==> config.mk <==
export PLATFORM = ihp-sg13g2
export DESIGN_NAME = id_ex_pipe_flat
export DESIGN_NICKNAME = d
export VERILOG_FILES = /design/src/rtl/id_ex_pipe_if.sv /design/src/rtl/id_ex_pipe.sv /design/src/flat_wrapper.sv
export SDC_FILE = /design/constraint.sdc
export NUM_CORES = 1
export LEC_CHECK = 0
export ABC_AREA = 1
export BUFFER_PORTS_ARGS = -buffer_cell sg13g2_buf_2
export CAP_MARGIN = 20
export CORE_ASPECT_RATIO = 0.9
export CORE_MARGIN = 17
export CORE_UTILIZATION = 49
export DETAILED_ROUTE_END_ITERATION = 10
export HOLD_SLACK_MARGIN = 0.06
export PLACE_DENSITY = 0.83
export SLEW_MARGIN = 20
export SYNTH_ARGS = -nofsm -noshare
export SYNTH_HDL_FRONTEND = slang
export SYNTH_SLANG_ARGS = --single-unit
==> constraint.sdc <==
create_clock -name clk_i -period 2.4 [get_ports clk_i]
set_clock_uncertainty 0.15 [all_clocks]
set_input_delay 0.12 -clock clk_i [delete_from_list [all_inputs] [get_ports clk_i]]
set_output_delay 0.12 -clock clk_i [all_outputs]
set_load 0.02 [all_outputs]
==> src/rtl/id_ex_pipe_if.sv <==
// ID/EX stage bundle: decoded instruction fields entering EX and the registered
// copies presented to the execute stage.
interface id_ex_pipe_if;
   logic        RegDst_i;
   logic        ALUSrc_i;
   logic        MemtoReg_i;
   logic        RegWrite_i;
   logic        MemRead_i;
   logic        MemWrite_i;
   logic [1:0]  ALUOp_i;
   logic [31:0] rs_data_i;
   logic [31:0] rt_data_i;
   logic [31:0] imm_i;
   logic [4:0]  rs_addr_i;
   logic [4:0]  rt_addr_i;
   logic [4:0]  rd_addr_i;
   logic [5:0]  funct_i;
   logic        valid_i;

   logic        ex_RegDst_o;
   logic        ex_ALUSrc_o;
   logic        ex_MemtoReg_o;
   logic        ex_RegWrite_o;
   logic        ex_MemRead_o;
   logic        ex_MemWrite_o;
   logic [1:0]  ex_ALUOp_o;
   logic [31:0] ex_rs_data_o;
   logic [31:0] ex_rt_data_o;
   logic [31:0] ex_imm_o;
   logic [4:0]  ex_rs_addr_o;
   logic [4:0]  ex_rt_addr_o;
   logic [4:0]  ex_rd_addr_o;
   logic [5:0]  ex_funct_o;
   logic        ex_valid_o;

   modport master (
      output RegDst_i, ALUSrc_i, MemtoReg_i, RegWrite_i, MemRead_i, MemWrite_i,
             ALUOp_i, rs_data_i, rt_data_i, imm_i, rs_addr_i, rt_addr_i,
             rd_addr_i, funct_i, valid_i,
      input  ex_RegDst_o, ex_ALUSrc_o, ex_MemtoReg_o, ex_RegWrite_o,
             ex_MemRead_o, ex_MemWrite_o, ex_ALUOp_o, ex_rs_data_o,
             ex_rt_data_o, ex_imm_o, ex_rs_addr_o, ex_rt_addr_o,
             ex_rd_addr_o, ex_funct_o, ex_valid_o
   );

   modport slave (
      input  RegDst_i, ALUSrc_i, MemtoReg_i, RegWrite_i, MemRead_i, MemWrite_i,
             ALUOp_i, rs_data_i, rt_data_i, imm_i, rs_addr_i, rt_addr_i,
             rd_addr_i, funct_i, valid_i,
      output ex_RegDst_o, ex_ALUSrc_o, ex_MemtoReg_o, ex_RegWrite_o,
             ex_MemRead_o, ex_MemWrite_o, ex_ALUOp_o, ex_rs_data_o,
             ex_rt_data_o, ex_imm_o, ex_rs_addr_o, ex_rt_addr_o,
             ex_rd_addr_o, ex_funct_o, ex_valid_o
   );
endinterface

==> src/rtl/id_ex_pipe.sv <==
// ID/EX pipeline register with load-use hazard detection, bubble insertion,
// flush/hold handling and a saturating bubble counter.
module id_ex_pipe (
   input  logic               clk_i,
   input  logic               rst_i,
   id_ex_pipe_if.slave        pipe,
   input  logic               flush_i,
   input  logic               hold_i,
   output logic               stall_o,
   output logic [15:0]        bubble_cnt_o
);

   typedef struct packed {
      logic        regdst;
      logic        alusrc;
      logic        memtoreg;
      logic        regwrite;
      logic        memread;
      logic        memwrite;
      logic [1:0]  aluop;
      logic [31:0] rs_data;
      logic [31:0] rt_data;
      logic [31:0] imm;
      logic [4:0]  rs_addr;
      logic [4:0]  rt_addr;
      logic [4:0]  rd_addr;
      logic [5:0]  funct;
      logic        valid;
   } stage_t;

   stage_t      id_stage;
   stage_t      ex_q, ex_d;
   logic [15:0] bubble_cnt_q, bubble_cnt_d;
   logic        load_use;

   // Side-effecting controls are squashed for non-instructions so X never leaks into EX.
   always_comb begin
      id_stage          = '0;
      id_stage.regdst   = pipe.RegDst_i;
      id_stage.alusrc   = pipe.ALUSrc_i;
      id_stage.memtoreg = pipe.MemtoReg_i;
      id_stage.regwrite = pipe.RegWrite_i & pipe.valid_i;
      id_stage.memread  = pipe.MemRead_i  & pipe.valid_i;
      id_stage.memwrite = pipe.MemWrite_i & pipe.valid_i;
      id_stage.aluop    = pipe.ALUOp_i;
      id_stage.rs_data  = pipe.rs_data_i;
      id_stage.rt_data  = pipe.rt_data_i;
      id_stage.imm      = pipe.imm_i;
      id_stage.rs_addr  = pipe.rs_addr_i;
      id_stage.rt_addr  = pipe.rt_addr_i;
      id_stage.rd_addr  = pipe.rd_addr_i;
      id_stage.funct    = pipe.funct_i;
      id_stage.valid    = pipe.valid_i;
   end

   assign load_use = pipe.valid_i & ex_q.valid & ex_q.memread &
                     (ex_q.rt_addr != 5'd0) &
                     ((ex_q.rt_addr == pipe.rs_addr_i) | (ex_q.rt_addr == pipe.rt_addr_i));

   assign stall_o = load_use | hold_i;

   always_comb begin
      // NOTE: defaults first so every path assigns every bit and no latch is inferred.
      ex_d         = ex_q;
      bubble_cnt_d = bubble_cnt_q;
      if (!hold_i) begin
         if (flush_i) begin
            ex_d = '0;
         end else if (load_use) begin
            ex_d = '0;
            if (bubble_cnt_q != 16'hFFFF) bubble_cnt_d = bubble_cnt_q + 16'd1;
         end else begin
            ex_d = id_stage;
         end
      end
   end

   // NOTE: state registers use non-blocking assignments so all flops update together.
   always_ff @(posedge clk_i) begin
      if (rst_i) begin
         ex_q         <= '0;
         bubble_cnt_q <= '0;
      end else begin
         ex_q         <= ex_d;
         bubble_cnt_q <= bubble_cnt_d;
      end
   end

   assign bubble_cnt_o       = bubble_cnt_q;
   assign pipe.ex_RegDst_o   = ex_q.regdst;
   assign pipe.ex_ALUSrc_o   = ex_q.alusrc;
   assign pipe.ex_MemtoReg_o = ex_q.memtoreg;
   assign pipe.ex_RegWrite_o = ex_q.regwrite;
   assign pipe.ex_MemRead_o  = ex_q.memread;
   assign pipe.ex_MemWrite_o = ex_q.memwrite;
   assign pipe.ex_ALUOp_o    = ex_q.aluop;
   assign pipe.ex_rs_data_o  = ex_q.rs_data;
   assign pipe.ex_rt_data_o  = ex_q.rt_data;
   assign pipe.ex_imm_o      = ex_q.imm;
   assign pipe.ex_rs_addr_o  = ex_q.rs_addr;
   assign pipe.ex_rt_addr_o  = ex_q.rt_addr;
   assign pipe.ex_rd_addr_o  = ex_q.rd_addr;
   assign pipe.ex_funct_o    = ex_q.funct;
   assign pipe.ex_valid_o    = ex_q.valid;

endmodule
==> src/flat_wrapper.sv <==
// flat-port wrapper written by rule: the top's interface ports become plain ports
module id_ex_pipe_flat 
  (clk_i, rst_i, flush_i, hold_i, stall_o, bubble_cnt_o, pipe_RegDst_i, pipe_ALUSrc_i, pipe_MemtoReg_i, pipe_RegWrite_i, pipe_MemRead_i, pipe_MemWrite_i, pipe_ALUOp_i, pipe_rs_data_i, pipe_rt_data_i, pipe_imm_i, pipe_rs_addr_i, pipe_rt_addr_i, pipe_rd_addr_i, pipe_funct_i, pipe_valid_i, pipe_ex_RegDst_o, pipe_ex_ALUSrc_o, pipe_ex_MemtoReg_o, pipe_ex_RegWrite_o, pipe_ex_MemRead_o, pipe_ex_MemWrite_o, pipe_ex_ALUOp_o, pipe_ex_rs_data_o, pipe_ex_rt_data_o, pipe_ex_imm_o, pipe_ex_rs_addr_o, pipe_ex_rt_addr_o, pipe_ex_rd_addr_o, pipe_ex_funct_o, pipe_ex_valid_o);
  id_ex_pipe_if pipe_i ();
  input  logic clk_i;
  input  logic rst_i;
  input  logic flush_i;
  input  logic hold_i;
  output logic stall_o;
  output logic [15:0] bubble_cnt_o;
  input wire logic [$bits(pipe_i.RegDst_i)-1:0] pipe_RegDst_i;
  input wire logic [$bits(pipe_i.ALUSrc_i)-1:0] pipe_ALUSrc_i;
  input wire logic [$bits(pipe_i.MemtoReg_i)-1:0] pipe_MemtoReg_i;
  input wire logic [$bits(pipe_i.RegWrite_i)-1:0] pipe_RegWrite_i;
  input wire logic [$bits(pipe_i.MemRead_i)-1:0] pipe_MemRead_i;
  input wire logic [$bits(pipe_i.MemWrite_i)-1:0] pipe_MemWrite_i;
  input wire logic [$bits(pipe_i.ALUOp_i)-1:0] pipe_ALUOp_i;
  input wire logic [$bits(pipe_i.rs_data_i)-1:0] pipe_rs_data_i;
  input wire logic [$bits(pipe_i.rt_data_i)-1:0] pipe_rt_data_i;
  input wire logic [$bits(pipe_i.imm_i)-1:0] pipe_imm_i;
  input wire logic [$bits(pipe_i.rs_addr_i)-1:0] pipe_rs_addr_i;
  input wire logic [$bits(pipe_i.rt_addr_i)-1:0] pipe_rt_addr_i;
  input wire logic [$bits(pipe_i.rd_addr_i)-1:0] pipe_rd_addr_i;
  input wire logic [$bits(pipe_i.funct_i)-1:0] pipe_funct_i;
  input wire logic [$bits(pipe_i.valid_i)-1:0] pipe_valid_i;
  output wire logic [$bits(pipe_i.ex_RegDst_o)-1:0] pipe_ex_RegDst_o;
  output wire logic [$bits(pipe_i.ex_ALUSrc_o)-1:0] pipe_ex_ALUSrc_o;
  output wire logic [$bits(pipe_i.ex_MemtoReg_o)-1:0] pipe_ex_MemtoReg_o;
  output wire logic [$bits(pipe_i.ex_RegWrite_o)-1:0] pipe_ex_RegWrite_o;
  output wire logic [$bits(pipe_i.ex_MemRead_o)-1:0] pipe_ex_MemRead_o;
  output wire logic [$bits(pipe_i.ex_MemWrite_o)-1:0] pipe_ex_MemWrite_o;
  output wire logic [$bits(pipe_i.ex_ALUOp_o)-1:0] pipe_ex_ALUOp_o;
  output wire logic [$bits(pipe_i.ex_rs_data_o)-1:0] pipe_ex_rs_data_o;
  output wire logic [$bits(pipe_i.ex_rt_data_o)-1:0] pipe_ex_rt_data_o;
  output wire logic [$bits(pipe_i.ex_imm_o)-1:0] pipe_ex_imm_o;
  output wire logic [$bits(pipe_i.ex_rs_addr_o)-1:0] pipe_ex_rs_addr_o;
  output wire logic [$bits(pipe_i.ex_rt_addr_o)-1:0] pipe_ex_rt_addr_o;
  output wire logic [$bits(pipe_i.ex_rd_addr_o)-1:0] pipe_ex_rd_addr_o;
  output wire logic [$bits(pipe_i.ex_funct_o)-1:0] pipe_ex_funct_o;
  output wire logic [$bits(pipe_i.ex_valid_o)-1:0] pipe_ex_valid_o;
  assign pipe_i.RegDst_i = pipe_RegDst_i;
  assign pipe_i.ALUSrc_i = pipe_ALUSrc_i;
  assign pipe_i.MemtoReg_i = pipe_MemtoReg_i;
  assign pipe_i.RegWrite_i = pipe_RegWrite_i;
  assign pipe_i.MemRead_i = pipe_MemRead_i;
  assign pipe_i.MemWrite_i = pipe_MemWrite_i;
  assign pipe_i.ALUOp_i = pipe_ALUOp_i;
  assign pipe_i.rs_data_i = pipe_rs_data_i;
  assign pipe_i.rt_data_i = pipe_rt_data_i;
  assign pipe_i.imm_i = pipe_imm_i;
  assign pipe_i.rs_addr_i = pipe_rs_addr_i;
  assign pipe_i.rt_addr_i = pipe_rt_addr_i;
  assign pipe_i.rd_addr_i = pipe_rd_addr_i;
  assign pipe_i.funct_i = pipe_funct_i;
  assign pipe_i.valid_i = pipe_valid_i;
  assign pipe_ex_RegDst_o = pipe_i.ex_RegDst_o;
  assign pipe_ex_ALUSrc_o = pipe_i.ex_ALUSrc_o;
  assign pipe_ex_MemtoReg_o = pipe_i.ex_MemtoReg_o;
  assign pipe_ex_RegWrite_o = pipe_i.ex_RegWrite_o;
  assign pipe_ex_MemRead_o = pipe_i.ex_MemRead_o;
  assign pipe_ex_MemWrite_o = pipe_i.ex_MemWrite_o;
  assign pipe_ex_ALUOp_o = pipe_i.ex_ALUOp_o;
  assign pipe_ex_rs_data_o = pipe_i.ex_rs_data_o;
  assign pipe_ex_rt_data_o = pipe_i.ex_rt_data_o;
  assign pipe_ex_imm_o = pipe_i.ex_imm_o;
  assign pipe_ex_rs_addr_o = pipe_i.ex_rs_addr_o;
  assign pipe_ex_rt_addr_o = pipe_i.ex_rt_addr_o;
  assign pipe_ex_rd_addr_o = pipe_i.ex_rd_addr_o;
  assign pipe_ex_funct_o = pipe_i.ex_funct_o;
  assign pipe_ex_valid_o = pipe_i.ex_valid_o;
  id_ex_pipe u_core (.clk_i(clk_i), .rst_i(rst_i), .pipe(pipe_i), .flush_i(flush_i), .hold_i(hold_i), .stall_o(stall_o), .bubble_cnt_o(bubble_cnt_o));
endmodule
; ---- Word-level counts from Yosys, hierarchy flattened
; Cells that the tools add are included.
[totals]
register_bits = 142
input_bits = 130
out_inout_bits = 143
word_cells = 35
[op_classes]
addsub = 1
eq_ne = 3
n_mux = 2
bitwise_logic = 11
reduce_logical = 2
[op_table]
columns = op, count
row1 = 2-to-1 mux 126 bit, 2
row2 = adder 16 x 1 -> 16 bit (second input constant), 1
row3 = inequality test 16 bit (second input constant), 1
row4 = == test 5 bit, 2
row5 = AND 1 bit, 7
row6 = nonzero test 5 bit, 1
row7 = AND reduction 4 bit, 1
row8 = NOT 1 bit, 2
row9 = bitwise OR 1 bit, 2

; ---- Longest topological paths before layout
; Gate-level depths: netlist (run 1).
[depth]
word_depth = 6
mapped_depth = 12
ltp_nobuf = 11

; ---- Worst setup path before layout (run 1)
; OpenSTA, ideal clock, no wires.
[synth_timing]
path_kind = register to register
from = register u_core.bubble_cnt_q[0], in the netlist u_core.bubble_cnt_o[0]
to = register u_core.bubble_cnt_q[7], in the netlist u_core.bubble_cnt_o[7]
setup_ps = 118
t_arrival_ps = 1606
t_required_ps = 2132
slack_ps = 526
path_stages_with_launch = 13
n_path_buf = 1
synth_period_minus_slack_ps = 1874
cell_sequence = dfrbpq_1 > nand2_2 > nor3_2 > nand4_1 > nor3_2 > nand4_1 > nor3_2 > nand3_1 > buf_4 > nand2_2 > inv_8 > nor2_2 > nor2_2
[synth_between]
elab_chain_cells = 2
elab_cells_between_ends = 3
classes_between = add/sub (1) / eq/ne (1) / reduce/logical (1)
[synth_rtl]
columns = element, line
row1 = "start, declared", id_ex_pipe.sv:33  ; logic [15:0] bubble_cnt_q, bubble_cnt_d;
row2 = "start signal, assigned", id_ex_pipe.sv:85  ; bubble_cnt_q <= bubble_cnt_d;
row3 = branches (longest 2 deep; another with adder 16 x 1 -> 16 bit), --
; Parallel ways; which one is timed is not known.
; A chain may end at the register's enable or synchronous reset.

; ---- Final worst setup path (run 1)
[layout_timing]
from = register u_core.bubble_cnt_q[0], in the netlist u_core.bubble_cnt_o[0]
to = register u_core.bubble_cnt_q[0], in the netlist u_core.bubble_cnt_o[0]
; Same word-level chain as after synthesis.

==> reports/qor.txt, run 1 <==
outcome - finished with violations
failing checks - max-fanout violations
Area contributors post-synth - dfrbpq_1 (64%), a22oi_1 (12%), nor2_1 (9.3%), buf_1 (2.8%), xnor2_1 (2.1%)
Top cell by count, worst path - nor3_2
die height - 175 µm
FF-to-FF setup slack - 140 ps
core box area - 0.0213 mm²
Tot Pwr - 6.79 mW
n_taps - 0
Cell Area, Synth - 0.0109 mm²
clock share of power - 0.429
Worst setup endpoint - u_core.bubble_cnt_o[0]
DRC - 0
initial antenna violation count - 0
post-cts sizing count - 0
max-fanout violation count - 1
largest net degree at the start of global routing - 17
hold path start - hold_i
RR Startpoint - u_core.bubble_cnt_o[0]
Power Density - 369 mW/mm²
Hold Path Class - input port to register
Worst slew margin - 0.865
layout cell share with drive strength beyond 1 - 0.287
final critical-path share of the clock period - 0.943
Clock transition at path regs - 20 ps
ANT cells - 0
row cnt - 36
starting density of the core - 0.510
vias in the first global route - 7,022
total track usage - 0.157
Max Cap Viol - 0
Slew Limit Fails - 0
port bufs - 272
final-stage net count - 1,329
die width - 191 µm
total number of vias - 7,309
Req. time, crit path - 2480 ps
Pre-antenna DRT Iters - 4
CTS Sinks - 142
first-pass GRT wire length - 58,300 µm
CP max stage delay - 260 ps
Max clock buf depth - 3
Pint - 5.56 mW
Crit Path Category - register to register
crit path time final - 2260 ps
Hold Vio Cnt, Final - 0
Syn Area/Cell - 19.1 µm²
register bit total from synthesis - 142
CTS tree - built
Reg2Reg Depth - 13
Worst setup SP type - register
top-area cell type share of the netlist area - 0.641
Critical Path Fanout Max - 8
vias per inst - 6.04
# setup viols final - 0
Skew-Pair Late Insertion Delay - 370 ps
Main synth FF type - dfrbpq_1
final WL - 39,900 µm
register area share after synthesis - 0.641
Ports - 273
switching power - 1.23 mW
fmax - 0.442 GHz
Seq pwr share - 0.491
Syn-to-layout area delta - 69.5%
H-tree levels - 5
combinational power share - 0.080
post-synth top area cell - dfrbpq_1
worst slew pin tran - 338 ps
Fin Hold WS - 133 ps
r2r endpoint - u_core.bubble_cnt_o[0]
count leader, synth - dfrbpq_1
TritonCTS buffer count - 49
Final Wtd Congestion - 0.603
crit path launch - u_core.bubble_cnt_o[0]
Critical Path End Type - register
Final HPWL DP - 21,800 µm
Avg WL per Cell - 32.9 µm
Post-synth top cells - dfrbpq_1 (142), nor2_1 (139), a22oi_1 (125)
critical path cell sequence - nand2_2 > nor3_2 > nand4_1 > nor3_2 > nand4_1 > buf_2 > nor3_2 > nand3_1 > buf_1 > buf_1 > nand3_1 > nand2_1 > nor2_1
worst endpoint data arrival time - 2340 ps
Sw Ratio - 0.182
clk root buf - buf_8
post-layout util - 0.864
full die area - 0.0334 mm²
post-route ant nets - 0
Pleak - 389 nW
peak supply drop - 5.42 mV
total gr overflow - 0
RSZ-0062 raised after global routing - false
Warnings, synthesis - 1
setup TNS - 0 ps
Mapped Cells - 567
1st-iter DRT viols - 576
post-synth cell types - 24
CP max stage cell - dfrbpq_1
[registers in the layout, indices dropped and copies added (netlist names)]
name and count:
u_core.bubble_cnt_o 16, u_core.pipe.ex_ALUOp_o 2, u_core.pipe.ex_ALUSrc_o 1, u_core.pipe.ex_MemRead_o 1, u_core.pipe.ex_MemWrite_o 1, u_core.pipe.ex_MemtoReg_o 1, u_core.pipe.ex_RegDst_o 1, u_core.pipe.ex_RegWrite_o 1
u_core.pipe.ex_funct_o 6, u_core.pipe.ex_imm_o 32, u_core.pipe.ex_rd_addr_o 5, u_core.pipe.ex_rs_addr_o 5, u_core.pipe.ex_rs_data_o 32, u_core.pipe.ex_rt_addr_o 5, u_core.pipe.ex_rt_data_o 32, u_core.pipe.ex_valid_o 1
[what timing repair did]
action | 4_1_cts | 5_1_grt
setup buffers | 0 | 5
setup endpoints to repair | 0 | 14
hold buffers | 143 | 0
hold endpoints to repair | 130 | 0
[cell usage in the layout, fill, tap and decap left out, drive strengths merged]
master / n
o21ai: 4
dlygate4sd3: 143
dfrbpq: 142
a22oi: 125
buf: 393
nand3: 19
tiehi: 142
nand4: 3
a21oi: 8
xor2: 5
xnor2: 16
inv: 26
nor3: 4
nor2b: 1
nand2: 26
nand2b: 3
nor2: 151
[per-stage QoR]
stage               cells  instance area (µm²)  worst slack, ps
finish               1211                18400              137
CTS                  1206                18400             4.43
global placement     1000                14400              266
floorplan             708                11900              526
global route         1211                18400             1.29
detailed placement   1000                14400             91.5
[area by class of cell]
class | instances | area [µm²]
inverter | 12 | 79.8
clock inverter | 14 | 76.2
timing repair buffer | 487 | 5340
fill | 575 | 2900
clock buffer | 49 | 1500
tie | 142 | 1030
sequential | 142 | 6960
multi-input combinational | 365 | 3410
[cell families after synthesis]
kind of cell / synth area share
xor gates and xnor gates: 0.0281
other: 0.000669
buffers and inverters: 0.0438
DFF: 0.641
AOI/OAI and AO/OA: 0.136
and+or+nand+nor: 0.151
[power by group through the flow]
stage          logic [mW]  clock network (mW)  registers [mW]
2_1_floorplan       0.131                   0            3.39
3_3_place_gp        0.345                   0            3.35
3_5_place_dp        0.352                   0            3.35
4_1_cts             0.502                2.87            3.33
5_1_grt             0.579                3.03            3.34
6_report            0.544                2.92            3.33
[layer usage]
metal	global-route usage	up-vias	wire [µm]
Metal1	-	3238	-
Metal5	0	-	80
Metal3	0.212	517	15500
Metal4	0.0139	10	3860
Metal2	0.428	3544	20500
[worst min-delay path by stage]
| stage | end | slack, ps | cells after the start |
|---|---|---|---|
| after floorplan | u_core.pipe.ex_valid_o | 90 | 2 |
| after global placement | u_core.pipe.ex_funct_o[4] | 150 | 2 |
| after detailed placement | u_core.pipe.ex_rd_addr_o[3] | 150 | 2 |
| after CTS | u_core.bubble_cnt_o[2] | 100 | 6 |
| after global routing | u_core.pipe.ex_funct_o[0] | 140 | 3 |
| final | u_core.bubble_cnt_o[2] | 130 | 6 |
[critical path, delay by kind of cell, from the launching register on]
family | cells | cell delay, ps
simple gates | 10 | 1240
flops | 1 | 260
buf+inv | 3 | 480
(Power assumes the default switching activity.)
==> run 2, diff against run 1 <==
--- a/config.mk
+++ b/config.mk
@@ -8,12 +8,14 @@
 export ABC_AREA = 1
 export BUFFER_PORTS_ARGS = -buffer_cell sg13g2_buf_2
 export CAP_MARGIN = 20
+export CELL_PAD_IN_SITES_DETAIL_PLACEMENT = 1
+export CELL_PAD_IN_SITES_GLOBAL_PLACEMENT = 2
 export CORE_ASPECT_RATIO = 0.9
 export CORE_MARGIN = 17
-export CORE_UTILIZATION = 49
+export CORE_UTILIZATION = 31
 export DETAILED_ROUTE_END_ITERATION = 10
 export HOLD_SLACK_MARGIN = 0.06
-export PLACE_DENSITY = 0.83
+export PLACE_DENSITY = 0.82
 export SLEW_MARGIN = 20
 export SYNTH_ARGS = -nofsm -noshare
 export SYNTH_HDL_FRONTEND = slang
==> reports/qor.txt, run 2 (synthesized netlist as in run 1, its figures left out) <==
layout cell share with drive strength beyond 1 - 0.281 (-0.00572)
vias per inst - 5.09 (-16%)
outcome - finished with violations
Critical Path End Type - register
H-tree levels - 5 (unchanged)
largest net degree at the start of global routing - 17 (unchanged)
final cell count without fillers - 1,225 (+1.2%)
Final Wtd Congestion - 0.594 (-1.5%)
Hold Path Class - input port to register
die width - 231 µm (+21%)
n_taps - 0 (unchanged)
final WL - 34,800 µm (-13%)
total number of vias - 6,240 (-15%)
Pre-antenna DRT Iters - 4 (unchanged)
port bufs - 272 (unchanged)
worst slew pin tran - 232 ps (-106 ps)
starting density of the core - 0.317 (-0.193)
worst endpoint data arrival time - 2290 ps (-50 ps)
Worst setup SP type - register
full die area - 0.0489 mm² (+46%)
RSZ-0062 raised after global routing - false
Max clock buf depth - 3 (unchanged)
max-fanout violation count - 1 (unchanged)
DP Worst Slack - 118 ps (+26.2 ps)
FF-to-FF setup slack - 210 ps (+80 ps)
most frequent cells in the layout - buf_2 (274), dlygate4sd3_1 (158), dfrbpq_1 (142), tiehi (142), nor2_1 (139)
Skew-Pair Late Insertion Delay - 370 ps (about the same)
Syn-to-layout area delta - 71.6%
Avg WL per Cell - 28.4 µm (-14%)
clk root buf - buf_8
Clock transition at path regs - 30 ps (about the same)
total gr overflow - 0 (unchanged)
wire length on Metal3 - 14,600 µm (-5.6%)
total track usage - 0.0939 (-0.0633)
final critical-path share of the clock period - 0.911 (-0.0317)
Pleak - 1010 nW (+160%)
Ports - 273 (unchanged)
TritonCTS buffer count - 49 (unchanged)
CTS Sinks - 142 (unchanged)
WL Metal2 - 19,600 µm (-4.2%)
Worst slew margin - 0.908 (+0.0424)
Req. time, crit path - 2500 ps (+20 ps)
CTS tree - built
failing checks - max-fanout violations
post-route ant nets - 0 (unchanged)
final-stage net count - 1,343 (+1.1%)
routed length on Metal4 - 584 µm (-85%)
initial antenna violation count - 0 (unchanged)
core box area - 0.0342 mm² (+61%)
ANT cells - 0 (unchanged)
crit path time final - 2190 ps (-76.1 ps)
# setup viols final - 0 (unchanged)
Max Cap Viol - 0 (unchanged)
Hold Vio Cnt, Final - 0 (unchanged)
post-layout util - 0.544 (-0.320)
first-pass GRT wire length - 52,700 µm (-9.6%)
Crit Path Category - register to register
row cnt - 46 (+28%)
setup TNS - 0 ps (unchanged)
Slew Limit Fails - 0 (unchanged)
fmax - 0.457 GHz (+3.5%)
1st-iter DRT viols - 205 (-64%)
vias in the first global route - 6,914 (-1.5%)
peak supply drop - 6.34 mV (+17%)
Critical Path Fanout Max - 8 (unchanged)
DRC - 0 (unchanged)
placed cells - 1,002 (+0.20%)
worst setup margin - 213 ps (+76.1 ps)
die height - 212 µm (+21%)
Power Density - 361 mW/mm² (-2.3%)
commonest non-fill, non-tap cell in the layout - buf_2
Final HPWL DP - 24,000 µm (+9.9%)
## run 2: cell count changes in the layout (fill, tap and decap cells not counted), sizes merged
cell | previous run | this run
buf | 393 | 392
dlygate4sd3 | 143 | 158
## run 2: cell type report
class | count | area [µm²]
Multi-Input combinational cell | 365 | 3410
Timing Repair Buffer | 501 | 5570
Clock buffer | 49 | 1500
Sequential cell | 142 | 6960
Inverter | 12 | 81.6
Tie cell | 142 | 1030
Fill cell | 2248 | 15600
Clock inverter | 14 | 76.2
## run 2: through the flow
stage / area, µm² / hold slack, ps / total power, mW
final: 18600 / 97.0 / 6.72
after global placement: 14500 / 156 / 3.70
after floorplan: 11900 / 92.7 / 3.52
after CTS: 18600 / 60.8 / 6.74
after global routing: 18600 / 104 / 6.93
after detailed placement: 14500 / 156 / 3.71
## run 2: timing repair
item / CTS / global route
setup endpoints to repair: 0 / 15
resized for setup: 0 / 2
hold buffers: 158 / 0
setup buffers: 0 / 2
hold endpoints to repair: 134 / 0
## run 2: per-layer routing
layer | track usage | part of all wire | vias to the layer above
Metal2 | 0.243 | 0.56 | 2893
Metal4 | 0 | 0.017 | 4
Metal1 | - | - | 3269
Metal5 | 0 | 0.00023 | -
Metal3 | 0.144 | 0.42 | 74
## run 2: path summary, 6_finish.rpt
path	startpoint	cells past startpoint	end
setup reg to reg	u_core.pipe.ex_rt_addr_o[3]	12	u_core.pipe.ex_rt_addr_o[3]
hold / removal	hold_i	4	u_core.pipe.ex_rs_data_o[6]
setup / recovery	u_core.pipe.ex_rt_addr_o[3]	12	u_core.pipe.ex_rt_addr_o[3]
hold reg to reg	u_core.bubble_cnt_o[3]	2	u_core.bubble_cnt_o[3]
## run 2: critical path: stages (launching register included)
cell and delay, ps:
dfrbpq_1 220, xor2_1 120, nor2_1 70, nand3_1 80, o21ai_1 110, nand2_1 130
nand2_1 70, inv_2 90, buf_2 140, a22oi_1 80, dlygate4sd3_1 390, nor2_1 40
dlygate4sd3_1 380
## run 2: report_power, final
group          internal [mW]  switching, mW  total, mW
sequential              3.30         0.0284       3.33
combinational          0.277          0.253      0.530
clock                   1.99          0.874       2.87
total                   5.57           1.16       6.72
